File: src/rtl/ks_lock_pkg.sv
// Shared types and helpers for the keyed sequence core: FSM state encoding
// and the key-chunk count derived from the key/chunk widths.
package ks_lock_pkg;

  typedef enum logic [2:0] {
    IDLE,
    LOAD,
    CHECK,
    OPEN,
    DEAD
  } ks_state_t;

  function automatic int nchunk(input int key_w, input int chunk_w);
    return key_w / chunk_w;
  endfunction

endpackage

File: src/rtl/ks_lfsr.sv
// One combinational step of a right-shifting Galois LFSR; the caller owns the
// state register.
module ks_lfsr #(
  parameter int                DATA_W = 8,
  parameter logic [DATA_W-1:0] TAPS   = DATA_W'(8'hB8)
) (
  input  logic [DATA_W-1:0] cur,
  output logic [DATA_W-1:0] nxt
);

  assign nxt = (cur >> 1) ^ (cur[0] ? TAPS : '0);

endmodule

File: src/rtl/ks_keyed_seq_core.sv
// Key-locked accumulator: a chunked key must match GOLDEN_KEY before din is
// accumulated; while locked the accumulator free-runs as an LFSR.
module ks_keyed_seq_core
  import ks_lock_pkg::*;
#(
  parameter int                DATA_W     = 8,
  parameter int                KEY_W      = 128,
  parameter int                CHUNK_W    = 32,
  parameter logic [KEY_W-1:0]  GOLDEN_KEY = '0,
  parameter int                MAX_TRIES  = 3,
  parameter logic [DATA_W-1:0] LFSR_SEED  = DATA_W'(8'hA5),
  parameter logic [DATA_W-1:0] LFSR_TAPS  = DATA_W'(8'hB8)
) (
  input  logic               blif_clk_net,
  input  logic               blif_reset_net,
  input  logic               sk_valid,
  output logic               sk_ready,
  input  logic [CHUNK_W-1:0] sk_chunk,
  input  logic               sk_last,
  input  logic [DATA_W-1:0]  din,
  input  logic               din_valid,
  output logic [DATA_W-1:0]  dout,
  output logic               dout_valid,
  output logic               unlocked,
  output logic               lockout
);

  localparam int NCHUNK = nchunk(KEY_W, CHUNK_W);
  localparam int CNT_W  = $clog2(NCHUNK + 1);

  if (LFSR_SEED == '0) begin : g_bad_seed
    $error("ks_keyed_seq_core: LFSR_SEED must be nonzero");
  end
  if ((KEY_W % CHUNK_W) != 0 || MAX_TRIES < 1 || MAX_TRIES > 15 ||
      DATA_W < 4 || DATA_W > 32) begin : g_bad_params
    $error("ks_keyed_seq_core: illegal parameter combination");
  end

  ks_state_t         state_q, state_d;
  logic [KEY_W-1:0]  key_q, key_d, key_shift;
  logic [CNT_W-1:0]  count_q, count_d, count_next;
  logic [3:0]        tries_q, tries_d, tries_inc;
  logic              bad_q, bad_d;
  logic [DATA_W-1:0] acc_q, acc_d, lfsr_next;
  logic              dout_valid_q;
  logic              chunk_fire;

  ks_lfsr #(
    .DATA_W(DATA_W),
    .TAPS  (LFSR_TAPS)
  ) u_lfsr (
    .cur(acc_q),
    .nxt(lfsr_next)
  );

  assign sk_ready   = (state_q == IDLE) || (state_q == LOAD) || (state_q == OPEN);
  assign chunk_fire = sk_valid && sk_ready;
  assign unlocked   = (state_q == OPEN);
  assign lockout    = (state_q == DEAD);
  assign dout       = acc_q;
  assign dout_valid = dout_valid_q;

  assign tries_inc  = tries_q + 4'd1;
  // A chunk accepted outside LOAD always starts a fresh key sequence.
  assign count_next = (state_q == LOAD) ? count_q + CNT_W'(1) : CNT_W'(1);
  assign key_shift  = (state_q == LOAD) ? ((key_q << CHUNK_W) | KEY_W'(sk_chunk))
                                        : KEY_W'(sk_chunk);

  always_comb begin
    state_d = state_q;
    key_d   = key_q;
    count_d = count_q;
    tries_d = tries_q;
    bad_d   = bad_q;
    unique case (state_q)
      IDLE, LOAD, OPEN: begin
        if (chunk_fire) begin
          key_d   = key_shift;
          count_d = count_next;
          if (sk_last) begin
            bad_d   = (count_next != CNT_W'(NCHUNK));
            state_d = CHECK;
          end else if (count_next == CNT_W'(NCHUNK)) begin
            bad_d   = 1'b1;
            state_d = CHECK;
          end else begin
            bad_d   = 1'b0;
            state_d = LOAD;
          end
        end
      end
      CHECK: begin
        if (key_q == GOLDEN_KEY && !bad_q) begin
          tries_d = '0;
          state_d = OPEN;
        end else begin
          tries_d = tries_inc;
          key_d   = '0;
          count_d = '0;
          state_d = (tries_inc == 4'(MAX_TRIES)) ? DEAD : IDLE;
        end
      end
      DEAD: begin
        state_d = DEAD;
      end
      default: begin
        state_d = IDLE;
      end
    endcase
  end

  // Relock reseeds so the accumulator is never zero outside OPEN.
  always_comb begin
    acc_d = lfsr_next;
    if (state_q == OPEN) begin
      if (chunk_fire) begin
        acc_d = LFSR_SEED;
      end else if (din_valid) begin
        acc_d = acc_q + din;
      end else begin
        acc_d = acc_q;
      end
    end else if (state_q == CHECK && state_d == OPEN) begin
      acc_d = '0;
    end
  end

  always_ff @(posedge blif_clk_net) begin
    if (!blif_reset_net) begin
      state_q      <= IDLE;
      key_q        <= '0;
      count_q      <= '0;
      tries_q      <= '0;
      bad_q        <= 1'b0;
      acc_q        <= LFSR_SEED;
      dout_valid_q <= 1'b0;
    end else begin
      state_q      <= state_d;
      key_q        <= key_d;
      count_q      <= count_d;
      tries_q      <= tries_d;
      bad_q        <= bad_d;
      acc_q        <= acc_d;
      dout_valid_q <= din_valid;
    end
  end

endmodule

File: config.mk
export PLATFORM = ihp-sg13g2
export DESIGN_NAME = ks_keyed_seq_core
export DESIGN_NICKNAME = d
export VERILOG_FILES = /design/src/rtl/ks_lock_pkg.sv /design/src/rtl/ks_lfsr.sv /design/src/rtl/ks_keyed_seq_core.sv
export SDC_FILE = /design/constraint.sdc
export NUM_CORES = 1
export LEC_CHECK = 0
export ABC_AREA = 0
export CAP_MARGIN = 20
export CORE_MARGIN = 20
export CORE_UTILIZATION = 35
export CTS_BUF_LIST = sg13g2_buf_16
export CTS_CLUSTER_SIZE = 6
export DETAILED_ROUTE_END_ITERATION = 6
export DONT_BUFFER_PORTS = 1
export GPL_TIMING_DRIVEN = 0
export HOLD_SLACK_MARGIN = 0.06
export PLACE_DENSITY = 0.52
export SYNTH_ARGS = -nofsm -noshare
export SYNTH_HDL_FRONTEND = slang
export SYNTH_SLANG_ARGS = --single-unit
File: constraint.sdc
create_clock -name blif_clk_net -period 2.3 [get_ports blif_clk_net]
set_clock_uncertainty 0.2 [all_clocks]
set_input_delay 0.115 -clock blif_clk_net [delete_from_list [all_inputs] [get_ports blif_clk_net]]
set_output_delay 0.115 -clock blif_clk_net [all_outputs]
set_load 0.005 [all_outputs]
==> flow_summary.toml <==
[routing]
vias_per_cell = 5.57
wirelength_um = 30200
drt-initial-drc-count = 270
dr.pass1.iters = 4
ant_nets = 0
via_count = 6347
drcViolationCount = 0
wire_per_inst_um = 26.5

[finish]
antennaDiodeCount = 0
area_delta_synth_final_pct = 37.6
drive_above_1_share = 0.117
nets = 1174
final_cells = 1139
seqCellArea_um2 = 7260
nFillCells = 2108
multi_input_area_um2 = 5380

[global_routing]
grt_pass1_vias = 6705
grt_pass1_wl_um = 46900
overflow = 0
grt_max_degree = 17
antenna_found_initial = 0
grt.total_usage = 0.0748

[worst_setup_path]
critical_path.cell_chain = "nor4_2 > nand4_1 > nor2_2 > nand4_1 > buf_4 > a21oi_2 > buf_8 > buf_8 > buf_8 > buf_8 > buf_2 > nand2_1 > a21oi_1"
setup.worst_path.end_class = "flip-flop"
crit_required_ns = 2.25
critPathKind = "flip-flop to flip-flop"
path_buf_inv = 6
worst_path_max_delay_cell = "nand4_1"
path_max_fanout = 8
cpPeakStageDelay_ns = 0.25
worst-path-stages = 13
crit_path_frequent_cell = "buf_8"
ff2ff_path_depth = 13
critPathTopFamily = "simple AND/OR/NAND/NOR gates"
critPathArrivalTime_ns = 2.16
start_kind = "flip-flop"

[sta]
rsz0062_at_grt = "no"
drv_slew = 0
fanout_violations = 1
relSlewSlack = 0.882
setup_viol_count_final = 0
setup_ws_ns = 0.0907
tns_ns = 0
hold_viol = 0
finalCriticalPeriod_ns = 2.21
finalCritPeriodShare = 0.961
hold_slack_ns = 0.0929
worstMarginPinSlew_ns = 0.296
max_freq_mhz = 453

[status]
status = "finished, violations left"
violations = "max-fanout violations"

[synth]
syn_inst = 810
synth_top_cell_by_area = "dfrbpq_1"
yosys.cell_types.count = 32
synth_top_area_share = 0.545
synthSimpleGateAreaFrac = 0.252
synth-xor-area-share = 0.0218
synth_top_flop_cell = "dfrbpq_1"
syn_area_um2 = 13300
synthTopCellsByArea = "dfrbpq_1 54%, nand3_1 9.3%, a21oi_1 9.1%, nand2_1 8.3%, nor4_1 2.7%"
ys_warn_count = 1
synth_compound_area_frac = 0.116
yosysSeqAreaShare = 0.545
syn_area_per_cell_um2 = 16.4
synth-seq-cells = 148
synthMuxAreaShare = 0
synth_comb_area_leader = "simple AND/OR/NAND/NOR gates"

[place]
gp_congestion = 0.505
dp_slack_ns = -0.417
placed_cells = 1012
hpwlAfterDp_um = 22800
port_buffers = 0

[run]
drv_cap = 0

[die]
coreArea_um2 = 36700
tapCellCount = 0
die_x_um = 235
die_area_um2 = 55200
top_level_ports = 57
floorplan.rows = 50
die_h_um = 235
initial_utilization = 0.362

[hold_path]
min_path_type = "flip-flop to flip-flop"
worstHoldPathCells = 2

[clock_network]
cts_made_buffers = 49
clk_pin_slew_ns = 0.02
clk_latency_ns = 0.29
cts_root_buf = "buf_16"
cts_tree = "done"
htreeDepth = 5
clockBufferDepth = 3
clock-sinks = 148

[power]
powerDensity_nw_per_um2 = 458
finalPower_uw = 8380
ir_drop_v = 0.0189
p_leak_uw = 1.28
[final cells by class]
type / instances / share of cell area
clock inverter: 12 / 0.00357
inverter: 14 / 0.00416
tie: 148 / 0.0586
timing repair buffer: 122 / 0.0800
sequential: 148 / 0.396
clock buffer: 49 / 0.121
buffer: 70 / 0.0424
multi-input combinational: 576 / 0.294
[worst reg2reg max path: cells and delay by family (launching register included)]
kind | cells | stage delay (ns)
compound gates | 2 | 0.16
simple gates | 5 | 0.90
flops | 1 | 0.21
buf+inv | 6 | 0.60
[cells by family after synthesis]
family	after synthesis
and+or+nand+nor	392
buffers and inverters	85
AOI/OAI and AO/OA	164
DFF	148
xor gates and xnor gates	20
other	1
[final timing paths]
check	from	slack, ns	endpoint
worst max-delay path	key_q[82]$_SDFFE_PN0P_	0.09	key_q[126]$_SDFFE_PN0P_
worst min-delay path	key_q[122]$_SDFFE_PN0P_	0.09	key_q[122]$_SDFFE_PN0P_
worst max register to register	key_q[82]$_SDFFE_PN0P_	0.09	key_q[126]$_SDFFE_PN0P_
worst min register to register	key_q[122]$_SDFFE_PN0P_	0.09	key_q[122]$_SDFFE_PN0P_
[flip-flops by register name, indices dropped and copies added, names as in the netlist]
| name | flops |
|---|---|
| dout | 8 |
| tries_q | 4 |
| bad_q | 1 |
| state_q | 3 |
| dout_valid | 1 |
| key_q | 128 |
| count_q | 3 |
[repair_timing]
item,in CTS,in global routing
pin swaps,11,9
endpoints found under the setup margin,86,104
resized for setup,34,26
hold endpoints to repair,57,0
setup buffers,10,8
hold buffers,47,0
[layer usage]
layer | up-vias | share of wire | wire, um | track usage
Metal5 | - | 0 | 0 | 0
Metal3 | 53 | 0.46 | 14000 | 0.126
Metal1 | 3462 | - | - | -
Metal4 | 0 | 0.0043 | 131 | 0
Metal2 | 2832 | 0.53 | 16100 | 0.179
[power breakdown]
part / total [uW] / internal, uW / switching (uW)
Combinational: 583 / 263 / 319
Sequential: 3600 / 3560 / 40.7
Clock: 4200 / 3100 / 1100
[metrics by stage]
stage,instance area [um^2],utilization
after floorplan,14400,-
after global placement,14400,0.391
after detailed placement,14800,0.402
after CTS,18100,0.494
after global routing,18300,0.499
final,18300,0.499
[cell usage in the layout, fill, tap and decap left out, types with 9 or more instances in the layout]
| cell type | synthesis | final |
|---|---|---|
| nand2_1 | 153 | 151 |
| xnor2_1 | 12 | 12 |
| buf_16 | 1 | 50 |
| dfrbpq_1 | 148 | 141 |
| o21ai_1 | 15 | 15 |
| tiehi | 1 | 148 |
| inv_1 | 14 | 26 |
| nand3_1 | 136 | 136 |
| buf_1 | 39 | 93 |
| nor2_1 | 29 | 28 |
| a21oi_1 | 134 | 133 |
| dlygate4sd3_1 | 0 | 47 |
| nor4_2 | 1 | 17 |
| nand4_1 | 9 | 9 |
| nor4_1 | 33 | 17 |
| buf_2 | 13 | 24 |
| buf_4 | 9 | 11 |
| buf_8 | 9 | 16 |
[cells in the mapped netlist, types with 2 or more instances]
cell	n
nand3_1	136
nand4_1	9
buf_4	9
nand2_1	153
nand2_2	2
xor2_1	8
nor2_1	29
nor3_1	8
buf_1	39
buf_8	9
dfrbpq_1	148
xnor2_1	12
buf_2	13
nand3b_1	2
o21ai_1	15
a21oi_1	134
and2_1	3
nor2b_1	8
inv_1	14
a221oi_1	6
a22oi_1	7
nor4_1	33
or3_1	2
or4_1	3
Note: power is estimated with default switching activity, not from simulation.
